### src/rtl/seq_detect_nested.sv
// seq_detect_nested: nested serial-pattern detector for use under a controller FSM.
// A parent FSM (IDLE/DETECT/DONE) arms a child detector on start, counts matches
// of a runtime-loaded PAT_W-bit pattern (MSB first), and hands control back with
// a done pulse after MATCH_TARGET matches, or a timeout pulse when no match
// completes within TIMEOUT_CYC detect cycles. abort cancels silently.
module seq_detect_nested #(
    parameter int PAT_W        = 3,
    parameter int MATCH_TARGET = 1,
    parameter int OVERLAP      = 1,
    parameter int TIMEOUT_CYC  = 0,
    parameter int TO_W         = 16
) (
    input  logic             clk,
    input  logic             rst,
    input  logic             start,
    input  logic             abort,
    input  logic [PAT_W-1:0] pattern,
    input  logic             in,
    output logic             busy,
    output logic             match,
    output logic [7:0]       match_cnt,
    output logic             done,
    output logic             timeout
);

    localparam int                FILL_W     = $clog2(PAT_W + 1);
    localparam logic [FILL_W-1:0] FILL_FULL  = FILL_W'(PAT_W);
    localparam logic [7:0]        CNT_TARGET = 8'(MATCH_TARGET);
    localparam logic [TO_W-1:0]   TO_LIMIT   = TO_W'(TIMEOUT_CYC);
    localparam bit                TO_EN      = (TIMEOUT_CYC != 0);
    localparam bit                OVL_EN     = (OVERLAP != 0);

    typedef enum logic [1:0] {
        S_IDLE   = 2'd0,
        S_DETECT = 2'd1,
        S_DONE   = 2'd2
    } state_t;

    state_t             state_q;
    logic [PAT_W-1:0]   pat_q;
    // Only the last PAT_W-1 bits need storing; the full window is formed with
    // the incoming bit each cycle.
    logic [PAT_W-2:0]   hist_q;
    logic [FILL_W-1:0]  fill_q;
    logic [7:0]         match_cnt_q;
    logic [TO_W-1:0]    to_cnt_q;
    logic               busy_q;
    logic               match_q;
    logic               done_q;
    logic               timeout_q;

    logic [PAT_W-1:0]   window_d;
    logic [FILL_W-1:0]  fill_d;
    logic [7:0]         match_cnt_d;
    logic [TO_W-1:0]    to_cnt_d;
    logic               hit_d;
    logic               target_d;
    logic               expire_d;

    // Detect-cycle datapath: shifted window, saturating fill, match and expiry.
    // NOTE: every output of a combinational block is assigned on every path so no latch is inferred.
    always_comb begin
        window_d    = {hist_q, in};
        fill_d      = (fill_q == FILL_FULL) ? FILL_FULL : fill_q + FILL_W'(1);
        hit_d       = (window_d == pat_q) && (fill_d == FILL_FULL);
        match_cnt_d = match_cnt_q + 8'd1;
        target_d    = (match_cnt_d == CNT_TARGET);
        to_cnt_d    = to_cnt_q + TO_W'(1);
        expire_d    = TO_EN && (to_cnt_d == TO_LIMIT);
    end

    // Parent FSM with child detector state and registered outputs.
    // NOTE: state and outputs use non-blocking assignments so every register samples pre-edge values.
    always_ff @(posedge clk or posedge rst) begin
        if (rst) begin
            state_q     <= S_IDLE;
            // NOTE: the latched pattern is reset too, so no register powers up unknown.
            pat_q       <= '0;
            hist_q      <= '0;
            fill_q      <= '0;
            match_cnt_q <= '0;
            to_cnt_q    <= '0;
            busy_q      <= 1'b0;
            match_q     <= 1'b0;
            done_q      <= 1'b0;
            timeout_q   <= 1'b0;
        end else begin
            match_q   <= 1'b0;
            done_q    <= 1'b0;
            timeout_q <= 1'b0;
            if (abort) begin
                // Cancel wins over start, match, done and timeout; counts are held.
                state_q <= S_IDLE;
                busy_q  <= 1'b0;
            end else begin
                case (state_q)
                    S_IDLE: begin
                        if (start) begin
                            pat_q       <= pattern;
                            hist_q      <= '0;
                            fill_q      <= '0;
                            match_cnt_q <= '0;
                            to_cnt_q    <= '0;
                            state_q     <= S_DETECT;
                            busy_q      <= 1'b1;
                        end
                    end
                    S_DETECT: begin
                        hist_q <= window_d[PAT_W-2:0];
                        if (hit_d) begin
                            // A match beats a same-edge timeout and restarts the timer.
                            match_q     <= 1'b1;
                            match_cnt_q <= match_cnt_d;
                            to_cnt_q    <= '0;
                            fill_q      <= OVL_EN ? fill_d : '0;
                            if (target_d) begin
                                done_q  <= 1'b1;
                                state_q <= S_DONE;
                            end
                        end else begin
                            fill_q <= fill_d;
                            if (TO_EN) begin
                                to_cnt_q <= to_cnt_d;
                                if (expire_d) begin
                                    timeout_q <= 1'b1;
                                    state_q   <= S_IDLE;
                                    busy_q    <= 1'b0;
                                end
                            end
                        end
                    end
                    S_DONE: begin
                        state_q <= S_IDLE;
                        busy_q  <= 1'b0;
                    end
                    default: begin
                        state_q <= S_IDLE;
                        busy_q  <= 1'b0;
                    end
                endcase
            end
        end
    end

    assign busy      = busy_q;
    assign match     = match_q;
    assign match_cnt = match_cnt_q;
    assign done      = done_q;
    assign timeout   = timeout_q;

endmodule
### config.mk
export PLATFORM = asap7
export DESIGN_NAME = seq_detect_nested
export DESIGN_NICKNAME = d
export VERILOG_FILES = /design/src/rtl/seq_detect_nested.sv
export SDC_FILE = /design/constraint.sdc
export NUM_CORES = 1
export LEC_CHECK = 0
export BUFFER_PORTS_ARGS = -buffer_cell BUFx2_ASAP7_75t_R
export CORE_AREA = 1 1 6.6 6.8
export CORNER = BC
export DETAILED_ROUTE_END_ITERATION = 6
export DIE_AREA = 0 0 7.6 7.8
export GPL_TIMING_DRIVEN = 0
export PLACE_DENSITY = 0.8
export SLEW_MARGIN = 25
export SYNTH_ARGS = -nofsm -noshare
export SYNTH_HDL_FRONTEND = slang
export SYNTH_SLANG_ARGS = --single-unit
### constraint.sdc
# times in ps, capacitances in fF
create_clock -name clk -period 233 [get_ports clk]
set_input_delay 46.6 -clock clk [delete_from_list [all_inputs] [get_ports clk]]
set_output_delay 46.6 -clock clk [all_outputs]
set_load 1 [all_outputs]
### asap7_excerpts/config.mk
# From asap7/config.mk (excerpt)
# The design's config.mk overrides what is set with ?=.
export DONT_USE_CELLS          = *x1p*_ASAP7* *xp*_ASAP7*
export DONT_USE_CELLS          += SDF* ICG*
export MIN_ROUTING_LAYER       ?= M2
export MIN_CLK_ROUTING_LAYER   ?= M4
export MAX_ROUTING_LAYER       ?= M7
### asap7_excerpts/tech.lef
# From asap7/lef/asap7_tech_1x_201209.lef (excerpt)
LAYER M1
  TYPE ROUTING ;
  DIRECTION VERTICAL ;
  PITCH 0.036 ;
  WIDTH 0.018 ;
END M1
LAYER M2
  TYPE ROUTING ;
  DIRECTION HORIZONTAL ;
  WIDTH 0.018 ;
  PITCH 0.045 0.036 ;
END M2
LAYER M3
  TYPE ROUTING ;
  DIRECTION VERTICAL ;
  PITCH 0.036 ;
  WIDTH 0.018 ;
END M3
LAYER M4
  TYPE ROUTING ;
  DIRECTION HORIZONTAL ;
  PITCH 0.048 ;
  WIDTH 0.024 ;
END M4
LAYER M5
  TYPE ROUTING ;
  DIRECTION VERTICAL ;
  PITCH 0.048 ;
  WIDTH 0.024 ;
END M5
LAYER M6
  TYPE ROUTING ;
  DIRECTION HORIZONTAL ;
  PITCH 0.064 ;
  WIDTH 0.032 ;
END M6
LAYER M7
  TYPE ROUTING ;
  DIRECTION VERTICAL ;
  PITCH 0.064 ;
  WIDTH 0.032 ;
  TYPE ROUTING ;
  DIRECTION VERTICAL ;
END M7
# From asap7/lef/asap7sc7p5t_28_R_1x_220121a.lef (excerpt)
SITE asap7sc7p5t
  CLASS CORE ;
  SIZE 0.054 BY 0.270 ;
END asap7sc7p5t
### asap7_excerpts/setRC.tcl
# From asap7/setRC.tcl (excerpt)
# kohm/um and fF/um, for estimates until the routed wires are extracted.
set_layer_rc -layer M2 -resistance 4.62311E-02 -capacitance 1.84542E-01
set_layer_rc -layer M3 -resistance 3.63251E-02 -capacitance 1.53955E-01
set_layer_rc -layer M4 -resistance 2.03083E-02 -capacitance 1.89434E-01
set_layer_rc -layer M5 -resistance 1.93005E-02 -capacitance 1.71593E-01
set_layer_rc -layer M6 -resistance 1.18619E-02 -capacitance 1.76146E-01
set_layer_rc -layer M7 -resistance 1.25311E-02 -capacitance 1.47030E-01
set_wire_rc -signal -resistance 3.23151E-02 -capacitance 1.73323E-01
set_wire_rc -clock -resistance 5.13971E-02 -capacitance 1.44549E-01
### asap7_excerpts/cells.lib
/* An excerpt, not the whole library; the values are those that the flow read. Cells: for some kinds
   of gate, the type with the most instances after synthesis of the first run. It also covers part
   of the worst setup path after layout of the first run. Delay tables are given for some arcs of
   that path, cut to the rows and columns near its slews and loads. Where several tables fit an
   arc's edges, the slowest sets its delay; tables that set no delay on this path are left out. The
   other tables are samples, cut to their first index points. Units and nominal conditions, the same
   in each file, are given once. Other cells, attributes and tables are omitted. */
/* asap7/lib/NLDM/asap7sc7p5t_INVBUF_RVT_FF_nldm_220122.lib.gz */
library (asap7sc7p5t_INVBUF_RVT_FF_nldm_211120) {
  delay_model : table_lookup;
  capacitive_load_unit (1,ff);
  leakage_power_unit : "1pW";
  time_unit : "1ps";
  voltage_unit : "1V";
  input_threshold_pct_fall : 50;
  input_threshold_pct_rise : 50;
  nom_temperature : 0;
  nom_voltage : 0.77;
  output_threshold_pct_fall : 50;
  output_threshold_pct_rise : 50;
  slew_lower_threshold_pct_fall : 10;
  slew_lower_threshold_pct_rise : 10;
  slew_upper_threshold_pct_fall : 90;
  slew_upper_threshold_pct_rise : 90;
  operating_conditions (PVT_0P77V_0C) {
    process : 1;
    temperature : 0;
    voltage : 0.77;
  }
  cell (INVx1_ASAP7_75t_R) {
    area : 0.04374;
    leakage_power () {
      value : 32.6162;
    }
    pin (Y) {
      direction : output;
      function : "!A";
    }
    pin (A) {
      direction : input;
      capacitance : 0.683716;
      rise_capacitance : 0.683678;
      fall_capacitance : 0.683716;
    }
  }
}
/* asap7/lib/NLDM/asap7sc7p5t_OA_RVT_FF_nldm_211120.lib.gz */
library (asap7sc7p5t_OA_RVT_FF_nldm_211120) {
  lu_table_template (delay_template_7x7_x1) {
    variable_1 : input_net_transition;
    variable_2 : total_output_net_capacitance;
  }
  cell (OA21x2_ASAP7_75t_R) {
    area : 0.10206;
    leakage_power () {
      value : 118.393;
    }
    pin (Y) {
      direction : output;
      function : "(A1 * B) + (A2 * B)";
    }
    pin (A1) {
      direction : input;
      capacitance : 0.618357;
      rise_capacitance : 0.61012;
      fall_capacitance : 0.618357;
    }
    pin (A2) {
      direction : input;
      capacitance : 0.64849;
      rise_capacitance : 0.64849;
      fall_capacitance : 0.648421;
    }
    pin (B) {
      direction : input;
      capacitance : 0.636321;
      rise_capacitance : 0.636321;
      fall_capacitance : 0.629252;
    }
  }
  cell (OAI22x1_ASAP7_75t_R) {
    area : 0.1458;
    pin (Y) {
      direction : output;
      function : "(!A1 * !A2) + (!B1 * !B2)";
      timing () {
        related_pin : "A2";
        timing_sense : negative_unate;
        timing_type : combinational;
        when : "(!A1 * B1 * !B2)";
        cell_rise (delay_template_7x7_x1) {
          index_1 ("10, 20");
          index_2 ("1.44, 2.88, 5.76");
          values ( \
            "10.8412, 14.685, 22.2502", \
            "13.6362, 17.8157, 25.283" \
          );
        }
      }
    }
    pin (A1) {
      direction : input;
      capacitance : 1.19764;
      rise_capacitance : 1.18129;
      fall_capacitance : 1.19764;
    }
    pin (A2) {
      direction : input;
      capacitance : 1.33519;
      rise_capacitance : 1.33519;
      fall_capacitance : 1.33423;
    }
    pin (B1) {
      direction : input;
      capacitance : 1.10439;
      rise_capacitance : 1.10301;
      fall_capacitance : 1.10439;
    }
    pin (B2) {
      direction : input;
      capacitance : 1.24926;
      rise_capacitance : 1.24926;
      fall_capacitance : 1.23281;
    }
  }
}
/* asap7/lib/NLDM/asap7sc7p5t_SIMPLE_RVT_FF_nldm_211120.lib.gz */
library (asap7sc7p5t_SIMPLE_RVT_FF_nldm_250407) {
  lu_table_template (delay_template_7x7) {
    variable_1 : input_net_transition;
    variable_2 : total_output_net_capacitance;
  }
  cell (AND3x1_ASAP7_75t_R) {
    area : 0.08748;
    cell_leakage_power : 64.4823;
    leakage_power () {
      value : 64.4823;
    }
    pin (Y) {
      direction : output;
      function : "(A * B * C)";
    }
    pin (A) {
      direction : input;
      capacitance : 0.653322;
      rise_capacitance : 0.652422;
      fall_capacitance : 0.653322;
    }
    pin (B) {
      direction : input;
      capacitance : 0.612447;
      rise_capacitance : 0.612447;
      fall_capacitance : 0.601276;
    }
    pin (C) {
      direction : input;
      capacitance : 0.645417;
      rise_capacitance : 0.645417;
      fall_capacitance : 0.633478;
    }
  }
  cell (AND5x1_ASAP7_75t_R) {
    area : 0.11664;
    pin (Y) {
      direction : output;
      function : "(A * B * C * D * E)";
      timing () {
        related_pin : "D";
        timing_sense : positive_unate;
        timing_type : combinational;
        cell_rise (delay_template_7x7) {
          index_1 ("20, 40");
          index_2 ("5.76, 11.52");
          values ( \
            "45.0067, 60.9195", \
            "47.126, 63.0928" \
          );
        }
      }
    }
    pin (A) {
      direction : input;
      capacitance : 0.565781;
      rise_capacitance : 0.563914;
      fall_capacitance : 0.565781;
    }
    pin (B) {
      direction : input;
      capacitance : 0.521039;
      rise_capacitance : 0.521039;
      fall_capacitance : 0.510908;
    }
    pin (C) {
      direction : input;
      capacitance : 0.519626;
      rise_capacitance : 0.519626;
      fall_capacitance : 0.508592;
    }
    pin (D) {
      direction : input;
      capacitance : 0.519304;
      rise_capacitance : 0.519304;
      fall_capacitance : 0.507665;
    }
    pin (E) {
      direction : input;
      capacitance : 0.560405;
      rise_capacitance : 0.560405;
      fall_capacitance : 0.547897;
    }
  }
  cell (NAND2x1_ASAP7_75t_R) {
    area : 0.08748;
    cell_leakage_power : 73.0228;
    leakage_power () {
      value : 73.0228;
    }
    pin (Y) {
      direction : output;
      function : "(!A) + (!B)";
    }
    pin (A) {
      direction : input;
      capacitance : 1.07898;
      rise_capacitance : 1.07898;
      fall_capacitance : 1.04531;
    }
    pin (B) {
      direction : input;
      capacitance : 1.08055;
      rise_capacitance : 1.07894;
      fall_capacitance : 1.08055;
    }
  }
  cell (OR3x2_ASAP7_75t_R) {
    area : 0.10206;
    pin (Y) {
      direction : output;
      function : "(A) + (B) + (C)";
      timing () {
        related_pin : "C";
        timing_sense : positive_unate;
        timing_type : combinational;
        cell_fall (delay_template_7x7) {
          index_1 ("20, 40, 80");
          index_2 ("2.88, 5.76");
          values ( \
            "29.9376, 34.6591", \
            "32.9546, 37.7433", \
            "37.6557, 42.5685" \
          );
        }
      }
    }
    pin (A) {
      direction : input;
      capacitance : 0.654571;
      rise_capacitance : 0.654571;
      fall_capacitance : 0.653536;
    }
    pin (B) {
      direction : input;
      capacitance : 0.613134;
      rise_capacitance : 0.601292;
      fall_capacitance : 0.613134;
    }
    pin (C) {
      direction : input;
      capacitance : 0.643408;
      rise_capacitance : 0.630368;
      fall_capacitance : 0.643408;
    }
  }
  cell (OR5x1_ASAP7_75t_R) {
    area : 0.11664;
    pin (Y) {
      direction : output;
      function : "(A) + (B) + (C) + (D) + (E)";
      timing () {
        related_pin : "C";
        timing_sense : positive_unate;
        timing_type : combinational;
        cell_fall (delay_template_7x7) {
          index_1 ("10, 20, 40, 80");
          index_2 ("2.88, 5.76, 11.52");
          values ( \
            "39.0094, 47.5047, 62.2355", \
            "40.7989, 49.2955, 64.0319", \
            "44.1566, 52.6885, 67.4474", \
            "49.3429, 58.0988, 73.124" \
          );
        }
      }
    }
    pin (A) {
      direction : input;
      capacitance : 0.56734;
      rise_capacitance : 0.56734;
      fall_capacitance : 0.565436;
    }
    pin (B) {
      direction : input;
      capacitance : 0.522478;
      rise_capacitance : 0.511084;
      fall_capacitance : 0.522478;
    }
    pin (C) {
      direction : input;
      capacitance : 0.520474;
      rise_capacitance : 0.508527;
      fall_capacitance : 0.520474;
    }
    pin (D) {
      direction : input;
      capacitance : 0.52088;
      rise_capacitance : 0.508005;
      fall_capacitance : 0.52088;
    }
    pin (E) {
      direction : input;
      capacitance : 0.561649;
      rise_capacitance : 0.547954;
      fall_capacitance : 0.561649;
    }
  }
}
/* asap7/lib/NLDM/asap7sc7p5t_SEQ_RVT_FF_nldm_220123.lib */
library (asap7sc7p5t_SEQ_RVT_FF_nldm_220123) {
  lu_table_template (delay_template_7x7) {
    variable_1 : input_net_transition;
    variable_2 : total_output_net_capacitance;
  }
  power_lut_template (passive_power_template_7x1) {
    variable_1 : input_transition_time;
  }
  cell (DFFASRHQNx1_ASAP7_75t_R) {
    area : 0.37908;
    leakage_power () {
      value : 190.671;
    }
    pin (QN) {
      direction : output;
      function : "IQN";
      timing () {
        related_pin : "CLK";
        timing_sense : non_unate;
        timing_type : rising_edge;
        cell_fall (delay_template_7x7) {
          index_1 ("20, 40");
          index_2 ("2.88, 5.76, 11.52");
          values ( \
            "51.0991, 60.73, 76.2625", \
            "55.2367, 64.8754, 80.4174" \
          );
        }
      }
    }
    pin (CLK) {
      direction : input;
      capacitance : 0.503152;
      rise_capacitance : 0.503152;
      fall_capacitance : 0.502958;
      internal_power () {
        when : "(!D * !RESETN * !SETN * !QN)";
        rise_power (passive_power_template_7x1) {
          index_1 ("5, 10");
          values ( \
            "0.3345, 0.32966" \
          );
        }
      }
    }
    pin (D) {
      direction : input;
      capacitance : 0.623429;
      rise_capacitance : 0.623429;
      fall_capacitance : 0.620511;
    }
    pin (RESETN) {
      direction : input;
      capacitance : 0.802909;
      rise_capacitance : 0.802909;
      fall_capacitance : 0.800303;
    }
    pin (SETN) {
      direction : input;
      capacitance : 1.16446;
      rise_capacitance : 1.16211;
      fall_capacitance : 1.16446;
    }
    ff (IQN,IQNN) {
      clear : "!SETN";
      clocked_on : "CLK";
      next_state : "!D";
      preset : "!RESETN";
    }
  }
}
# Use of the excerpt's cells after synthesis of the first run
[synth_cell_usage]
columns = ["lib_cell", "n", "area_um2"]
rows = [
  ["DFFASRHQNx1", 20, 7.582],
  ["INVx1", 20, 0.875],
  ["OA21x2", 6, 0.612],
  ["AND3x1", 6, 0.525],
  ["NAND2x1", 6, 0.525],
  ["AND5x1", 4, 0.467],
  ["OAI22x1", 2, 0.292],
  ["OR5x1", 1, 0.117],
  ["OR3x2", 1, 0.102],
  ["types not in the excerpt (20)", 49, 5.263],
  ["all cells", 115, 16.359],
]

# Cell delays on the worst setup path of the routed design of the first run
# Loads are pin plus wire capacitance. Wire resistance can move a delay away from a plain table lookup.
[layout_launch]
kind = "register to register"
launch_clk_at_ps = 33.8
[layout_path_arcs]
columns = ["lib_cell", "arc", "edges", "wire_delay_in_ps", "input_transition_ps", "fanout", "output_load_fF", "arc_delay_ps", "out_arrival_ps"]
rows = [
  ["DFFASRHQNx1", "CLK -> QN", "rise -> fall", 0.0, 24.2, 6, 4.23, 56.3, 90.0],
  ["OR5x1", "C -> Y", "fall -> fall", 0.5, 35.2, 5, 4.60, 48.2, 138.7],
  ["OR3x2", "C -> Y", "fall -> fall", 0.5, 33.1, 3, 3.42, 32.6, 171.8],
  ["OAI22x1", "A2 -> Y", "fall -> rise", 0.4, 16.1, 3, 2.67, 15.9, 188.2],
  ["AND5x1", "D -> Y", "rise -> rise", 0.2, 26.5, 1, 0.71, 31.7, 220.1],
]
[layout_capture]
arrival_ps = 220.2
required_ps = 253.7
path_slack_ps = 33.6

==> qor.yml, run 1 <==
power_and_ir_drop:
  power_leakage_nw: 9.37
  p_comb_share_pct: 33.2
  pwr_density_cell_mw_per_mm2: 14300
  internal-power_w: 0.000185
  pwr-share-clk_pct: 19.3
  switching_share_pct: 35.0
  p_seq_share_pct: 47.4
  p_sw_w: 0.0000996
  ir_worst_vdd_mv: 9.57
timing:
  finalWorstSetupSlack_ps: 33.6
  rsz0062_at_grt: "no"
  worstMarginPinSlew_ps: 121
  hold_viol: 0
  relSlewSlack_pct: 62.2
  final.setup_skew_ps: 3.26
  setup_viol: 0
  slew_viol_final: 0
  fin_crit_ps: 199
  finalCritPeriodShare_pct: 85.6
  fmax_ghz: 5.01
  finalSetupTns_ps: 0
clocking:
  clockRootBuffer: "BUFx2"
  cts_setup_buffers: 0
  insertion_delay_ps: 34
  cts_tree: "done"
  cts.sinks: 20
  clockBufferDepth: 2
  clkTransAtPathRegs_ps: 24
  cts_hold_buf: 0
  htreeDepth: 1
  cts_made_buffers: 3
  cts-resized-gates: 0
placement:
  io_buffers: 18
  placedCellCount: 194
  routabilityCongestion: 0.479
  hpwlAfterDp_um: 228
  pre_cts_ws_ps: 37.9
final_layout:
  n_antenna_cell: 0
  fin_nets: 165
  area_delta_synth_final_pct: 21.9
  fin_cells: 197
  drive_above_1_share_pct: 29.7
  utilization_pct: 63.2
logic_synthesis:
  synth_xor_area_share_pct: 5.88
  synth_area_sq_um: 16.4
  synthTopCellsByArea: "DFFASRHQNx1 46%, INVx1 5.3%, OA21x2 3.7%"
  synth_top_area_cell: "DFFASRHQNx1"
  synth_cell_types: 29
  synth_compound_area_share_pct: 17.3
  seq_area_frac_synth_pct: 46.3
  synth_comb_area_leader: "simple AND/OR/NAND/NOR gates"
  synth_area_per_cell_sq_um: 0.142
  synth_cells: 115
  yosys.area_share.adder_pct: 0
  synth_common_cells: "20 x DFFASRHQNx1, 20 x INVx1, 6 x AND3x1, 6 x NAND2x1, 6 x OA21x2"
  ys.flop_type: "DFFASRHQNx1"
  ys_async_sr_fraction_pct: 100
  synth_top_area_share_pct: 46.3
  yosysWarnings: 1
  synth-simple-area-share_pct: 22.6
  synth_seq_cells: 20
grt:
  grt_pass1_wl_um: 498
  track_usage_pct: 6.57
  grt_pass1_vias: 1140
  overflow: 0
  grt_max_degree: 21
worst_setup_path:
  cp-start-kind: "flip-flop"
  cp.required_ps: 254
  worstPathArrival_ps: 220
  cp-end-kind: "flip-flop"
  critical_path_class: "flip-flop to flip-flop"
  cp_max_fo: 6
floorplan:
  die_h_um: 7.80
  row_count: 21
  start_util_pct: 51.9
  fp.dieArea_sq_um: 59.3
  core_area_sq_um: 31.5
  ioPinCount: 20
  die_w_um: 7.60
drt:
  detail-route-antenna-nets: 0
  routedWlPerCell_um: 1.48
  vias: 1212
  firstDrtPassIters: 4
  viasPerCell: 6.15
  drc_errors: 0
  drtIter0Drc: 53
  wirelength_um: 292
status:
  run_status: "complete, no violations"
hold_path:
  holdCritPathClass: "primary input to flip-flop"
flow_run:
  drv_cap: 0
[cell families (layout without fill, tap and decap cells)]
family                    count (synthesis)  in the layout
buffers and inverters                    24             45
xor gates and xnor gates                  6              6
other                                     2             21
and+or+nand+nor                          39             39
AOI/OAI and AO/OA                        24             24
DFF                                      20             20
[metrics by stage]
stage               total power, W  hold slack (ps)  cell area, sq um
detailed placement        0.000233             38.7              19.7
global placement          0.000230             38.3              19.7
global route              0.000295             22.9              19.9
floorplan                 0.000216             37.1              17.2
CTS                       0.000285             24.1              19.9
finish                    0.000285             24.1              19.9
[critical path, cell delays in order (launching register included)]
cell and delay [ps]:
DFFASRHQNx1 56, OR5x1 48, OR3x2 33, OAI22x1 16, AND5x1 32
[power groups by stage]
stage	logic (W)	registers (W)	clock network, W
after floorplan	0.0000811	0.000135	0
after global placement	0.0000931	0.000137	0
after detailed placement	0.0000942	0.000138	0
after CTS	0.0000947	0.000135	0.0000555
after global routing	0.0000991	0.000136	0.0000596
final	0.0000947	0.000135	0.0000551
[cell type report]
class	count	area [sq um]
buffer	4	0.321
clock buffer	3	0.219
fill	169	11.6
inverter	20	0.875
multi-input combinational	69	7.49
sequential	20	7.58
tap	42	1.22
tie	21	0.919
timing repair buffer	18	1.31
[cell usage in the layout, fill, tap and decap left out]
| cell type | n |
|---|---|
| BUFx2 | 23 |
| OAI22x1 | 2 |
| OR4x1 | 2 |
| AO21x1 | 3 |
| AND2x2 | 4 |
| TIELOx1 | 1 |
| NOR2x1 | 4 |
| OR3x1 | 4 |
| AND4x1 | 5 |
| NAND2x1 | 6 |
| XNOR2x2 | 3 |
| BUFx3 | 2 |
| AO22x1 | 2 |
| OAI21x1 | 2 |
| AND5x1 | 4 |
| INVx1 | 20 |
| OA21x2 | 6 |
| OA211x2 | 2 |
| AND4x2 | 1 |
| OR3x2 | 1 |
| AND3x1 | 6 |
| AO32x1 | 2 |
| OR2x2 | 1 |
| AO221x1 | 4 |
| AOI21x1 | 1 |
| OR5x1 | 1 |
| TIEHIx1 | 20 |
| XOR2x2 | 3 |
| DFFASRHQNx1 | 20 |
[layer usage]
layer  vias up  track usage [%]  wire (um)
M3          85             14.0        150
M4          12             2.07         34
M7           -                0          0
M2         653             13.7         96
M5           0             2.40         10
M6           0                0          0
M1         462                -          -
[sequential cells by signal (all words and copies together) (netlist names)]
| name | count |
|---|---|
| state_q | 2 |
| match | 1 |
| done | 1 |
| pat_q | 3 |
| busy | 1 |
| hist_q | 2 |
| fill_q | 2 |
| match_cnt | 8 |
[final timing paths]
check	start	to	slack, ps	cells after the start
max in group asynchronous	rst	match_cnt[3]	175	2
min in group asynchronous	rst	match_cnt[7]	38	2
min reg2reg	busy	busy	39	1
max reg2reg	match_cnt[1]	state_q[1]	34	4
min	pattern[0]	pat_q[0]	24	2
max	match_cnt[1]	state_q[1]	34	4
Note: power is estimated with default switching activity, not from simulation.
==> run 2, diff against run 1 <==
--- a/config.mk
+++ b/config.mk
@@ -6,10 +6,10 @@
 export NUM_CORES = 1
 export LEC_CHECK = 0
 export BUFFER_PORTS_ARGS = -buffer_cell BUFx2_ASAP7_75t_R
-export CORE_AREA = 1 1 6.6 6.8
+export CORE_AREA = 1.2 1.2 6.8 7
 export CORNER = BC
 export DETAILED_ROUTE_END_ITERATION = 6
-export DIE_AREA = 0 0 7.6 7.8
+export DIE_AREA = 0 0 8 8.2
 export GPL_TIMING_DRIVEN = 0
 export PLACE_DENSITY = 0.8
 export SLEW_MARGIN = 25
==> qor.yml, run 2 (synthesis gave the netlist of run 1 again) <==
clocking:
  clkTransAtPathRegs_ps: 25
  clockBufferDepth: 2
  cts-resized-gates: 0
  htreeDepth: 1
  cts_setup_buffers: 0
  cts_tree: "done"
  insertion_delay_ps: 34
  cts_hold_buf: 0
  clockRootBuffer: "BUFx2"
  cts.sinks: 20
  cts_made_buffers: 3
worst_setup_path:
  r2r_slack_ps: 33
  r2r-start: "match_cnt[0]"
  cp-start-kind: "flip-flop"
  r2r-end: "state_q[1]"
  cp-end-kind: "flip-flop"
  crit_slowest_cell: "DFFASRHQNx1"
  worstPathArrival_ps: 223
  critical_path_class: "flip-flop to flip-flop"
  cp_max_fo: 7
  cp_cell_sequence: "OR5x1 > OR3x2 > OAI22x1 > AND5x1"
  cp.required_ps: 257
  r2r_cells: 4
  slowest_delay_ps: 60
timing:
  final.setup_skew_ps: 2.58
  slew_viol_final: 0
  hold_viol: 0
  finalWorstSetupSlack_ps: 33.5
  worstMarginPinSlew_ps: 124
  finalCritPeriodShare_pct: 85.6
  setup_viol: 0
  relSlewSlack_pct: 61.4
  rsz0062_at_grt: "no"
  fin_crit_ps: 200
  fmax_ghz: 5.01
  finalSetupTns_ps: 0
placement:
  hpwlAfterDp_um: 230
  pre_cts_ws_ps: 36.0
  routabilityCongestion: 0.457
  place_area_sq_um: 19.7
  io_buffers: 18
final_layout:
  final_common_cell: "BUFx2"
  finish.instance_area_sq_um: 20.1
  drive_above_1_share_pct: 30.1
  fin_nets: 165
  area_delta_synth_final_pct: 22.6
  largest_register_ffs: 8
  mostFrequentLayoutCells: "23 x BUFx2, 20 x INVx1, 20 x DFFASRHQNx1, 20 x TIEHIx1"
  n_antenna_cell: 0
grt:
  grt_pass1_wl_um: 509
  grt_pass1_vias: 1172
  track_usage_pct: 5.68
  grt_max_degree: 21
  overflow: 0
drt:
  wirelength_um: 296
  vias: 1209
  drc_errors: 0
  firstDrtPassIters: 4
  drtIter0Drc: 37
  detail-route-antenna-nets: 0
  routedWlPerCell_um: 1.51
  viasPerCell: 6.17
status:
  run_status: "complete, no violations"
floorplan:
  core_area_sq_um: 29.7
  die_h_um: 8.20
  fp.dieArea_sq_um: 65.6
  row_count: 20
  ioPinCount: 20
  die_w_um: 8
  start_util_pct: 55.0
power_and_ir_drop:
  p_comb_share_pct: 30.9
  switching_share_pct: 33.3
  p_seq_share_pct: 44.0
  pwr_density_cell_mw_per_mm2: 15300
  p_sw_w: 0.000102
  internal-power_w: 0.000204
  power_leakage_nw: 9.52
  ir_worst_vdd_mv: 9.10
  pwr-share-clk_pct: 25.1
hold_path:
  min_from: "pattern[1]"
  holdPathStages: 2
  hold_path_end: "pat_q[1]"
  holdCritPathClass: "primary input to flip-flop"
flow_run:
  drv_cap: 0
[run 2: cell count changes in the layout (fill, tap and decap cells not counted), sizes merged]
cell / change
BUF: +1
[run 2: how the worst max path moves through the flow]
stage	from	end	slack [ps]
4_1_cts	match_cnt[0]	done	34
3_3_place_gp	match_cnt[0]	done	38
3_5_place_dp	match_cnt[0]	state_q[1]	36
5_1_grt	match_cnt[0]	done	28
6_report	match_cnt[0]	state_q[1]	33
2_1_floorplan	match_cnt[0]	done	46
[run 2: critical path, delay by kind of cell, from the launching register on]
family / cells / cell delay (ps)
compound gates: 1 / 15
simple gates: 3 / 112
flops: 1 / 59
[run 2: per-layer routing]
metal	track usage (%)	part of all wire, %	up-vias	wire, um
M7	0	0	-	0
M6	0	0	0	0
M5	2.16	5.1	0	15
M4	1.76	9.5	15	28
M3	11.5	49	75	145
M2	12.3	36	656	108
M1	-	-	463	-
[run 2: through the flow]
step                      std cells  hold WS (ps)  total power, W  util (%)
after floorplan                 134          37.1        0.000216         -
after global placement          192          38.0        0.000231      66.1
after detailed placement        192          38.3        0.000233      66.1
after CTS                       196          23.3        0.000308      67.5
after global routing            196          22.6        0.000318      67.5
final                           196          23.8        0.000307      67.5
[run 2: layout make-up]
class	instances	area (sq um)
tie cells	21	0.919
flip-flops and latches	20	7.58
multi-input cells	69	7.49
well taps	40	1.17
repair buffers	18	1.31
fillers	162	9.68
inverters	20	0.875
plain buffers	4	0.321
clock buffers	4	0.394
[run 2: power by group through the flow]
stage	registers, W	logic [W]	clock network (W)
floorplan	0.000135	0.0000811	0
global placement	0.000137	0.0000934	0
detailed placement	0.000138	0.0000945	0
CTS	0.000135	0.0000950	0.0000778
global route	0.000137	0.000100	0.0000808
finish	0.000135	0.0000947	0.0000770
==> run 3, diff against run 2 <==
--- a/config.mk
+++ b/config.mk
@@ -6,12 +6,13 @@
 export NUM_CORES = 1
 export LEC_CHECK = 0
 export BUFFER_PORTS_ARGS = -buffer_cell BUFx2_ASAP7_75t_R
-export CORE_AREA = 1.2 1.2 6.8 7
+export CORE_AREA = 1.2 1.2 6.4 6.6
 export CORNER = BC
+export CTS_BUF_LIST = BUFx4_ASAP7_75t_R BUFx8_ASAP7_75t_R
 export DETAILED_ROUTE_END_ITERATION = 6
-export DIE_AREA = 0 0 8 8.2
+export DIE_AREA = 0 0 7.6 7.8
 export GPL_TIMING_DRIVEN = 0
-export PLACE_DENSITY = 0.8
+export PLACE_DENSITY = 0.9
 export SLEW_MARGIN = 25
 export SYNTH_ARGS = -nofsm -noshare
 export SYNTH_HDL_FRONTEND = slang
==> constraint.sdc (replaced) <==
# times in ps, capacitances in fF
create_clock -name clk -period 230 [get_ports clk]
set_input_delay 46 -clock clk [delete_from_list [all_inputs] [get_ports clk]]
set_output_delay 46 -clock clk [all_outputs]
set_load 1 [all_outputs]
==> qor.yml, run 3 (synthesis gave the netlist of run 1 again) <==
timing:
  final.setup_skew_ps: 1.69
  slew_viol_final: 0
  relSlewSlack_pct: 61.6
  rsz0062_at_grt: "no"
  finalCritPeriodShare_pct: 86.6
  finalSetupTns_ps: 0
  fmax_ghz: 5.02
  setup_viol: 0
  fin_crit_ps: 199
  finalWorstSetupSlack_ps: 30.8
  fin_hold_ws_ps: 21.0
  hold_viol: 0
  worstMarginPinSlew_ps: 123
grt:
  overflow: 0
  track_usage_pct: 6.30
  grt_pass1_vias: 1150
  grt_max_degree: 21
  grt_pass1_wl_um: 487
drt:
  routedWlPerCell_um: 1.51
  wl_m3_um: 142
  drc_errors: 0
  drtIter0Drc: 37
  m4_wirelength_um: 33
  viasPerCell: 6.17
  vias: 1191
  wirelength_um: 291
  drt-m2-wl_um: 104
  firstDrtPassIters: 4
  detail-route-antenna-nets: 0
clocking:
  clkTransAtPathRegs_ps: 15
  insertion_delay_ps: 38
  cts_made_buffers: 3
  cts_hold_buf: 0
  cts_setup_buffers: 0
  htreeDepth: 1
  cts-resized-gates: 0
  cts.sinks: 20
  cts_tree: "done"
  clockBufferDepth: 2
  clockRootBuffer: "BUFx4"
final_layout:
  area_delta_synth_final_pct: 21.7
  mostFrequentLayoutCells: "20 x INVx1, 20 x BUFx2, 20 x DFFASRHQNx1, 20 x TIEHIx1"
  nFillCells: 133
  n_antenna_cell: 0
  fin_nets: 165
  fin_cells: 193
  drive_above_1_share_pct: 29.7
  utilization_pct: 75.7
  largest_register_ffs: 8
worst_setup_path:
  worstPathArrival_ps: 224
  endpoint: "done"
  cp_max_fo: 7
  critical_path_class: "flip-flop to flip-flop"
  cp.required_ps: 255
  r2r-start: "match_cnt[0]"
  cp-end-kind: "flip-flop"
  r2r-end: "done"
  cp-start-kind: "flip-flop"
  r2r_cells: 4
  r2r_slack_ps: 31
  crit_start: "match_cnt[0]"
floorplan:
  core_area_sq_um: 26.3
  ioPinCount: 20
  start_util_pct: 62.2
  fp.dieArea_sq_um: 59.3
  die_w_um: 7.60
  row_count: 19
  die_h_um: 7.80
placement:
  io_buffers: 18
  routabilityCongestion: 0.464
  placedCellCount: 190
  hpwlAfterDp_um: 226
  pre_cts_ws_ps: 34.0
power_and_ir_drop:
  pwr_density_cell_mw_per_mm2: 15200
  power_leakage_nw: 9.47
  ir_worst_vdd_mv: 10.3
status:
  run_status: "complete, no violations"
hold_path:
  holdPathStages: 2
  holdCritPathClass: "primary input to flip-flop"
flow_run:
  drv_cap: 0
## run 3: changes by cell type in the layout (fill, tap and decap cells not counted), sizes merged
| cell | delta |
|---|---|
| BUF | -1 |
## run 3: per-layer routing
metal  track usage [%]  part of all wire, %  vias up
M5                2.41                  3.8        0
M2                14.5                   36      629
M7                   0                    0        -
M1                   -                    -      462
M6                   0                    0        0
M3                12.1                   49       89
M4                1.93                   11       11
## run 3: area by class of cell
cell class	instances	area [sq um]	area share [%]
Buffer	4	0.321	1.61
Clock buffer	3	0.306	1.54
Inverter	20	0.875	4.39
Multi-Input combinational cell	69	7.49	37.6
Sequential cell	20	7.58	38.1
Tap cell	38	1.11	5.56
Tie cell	21	0.919	4.61
Timing Repair Buffer	18	1.31	6.59
## run 3: worst min path at each step
stage / slack [ps] / start / to
after floorplan: 37 / busy / busy
after global placement: 38 / busy / busy
after CTS: 21 / pattern[2] / pat_q[2]
after detailed placement: 39 / busy / busy
final: 21 / pattern[2] / pat_q[2]
after global routing: 20 / pattern[1] / pat_q[1]
## run 3: per-stage QoR
stage | area [sq um] | total power, W
after CTS | 19.9 | 0.000303
after global routing | 19.9 | 0.000313
final | 19.9 | 0.000302
after detailed placement | 19.6 | 0.000235
after global placement | 19.6 | 0.000233
after floorplan | 17.2 | 0.000219
## run 3: report_power, final
| part | internal, W | switching [W] | leakage (nW) |
|---|---|---|---|
| logic | 0.0000544 | 0.0000414 | 7.08 |
| clock network | 0.0000315 | 0.0000370 | 0.228 |
| registers | 0.000116 | 0.0000215 | 2.16 |
## run 3: critical path: stages, from the launching register on
cell	delay, ps
DFFASRHQNx1	57
OR5x1	48
OR3x2	33
OAI22x1	15
AND5x1	32
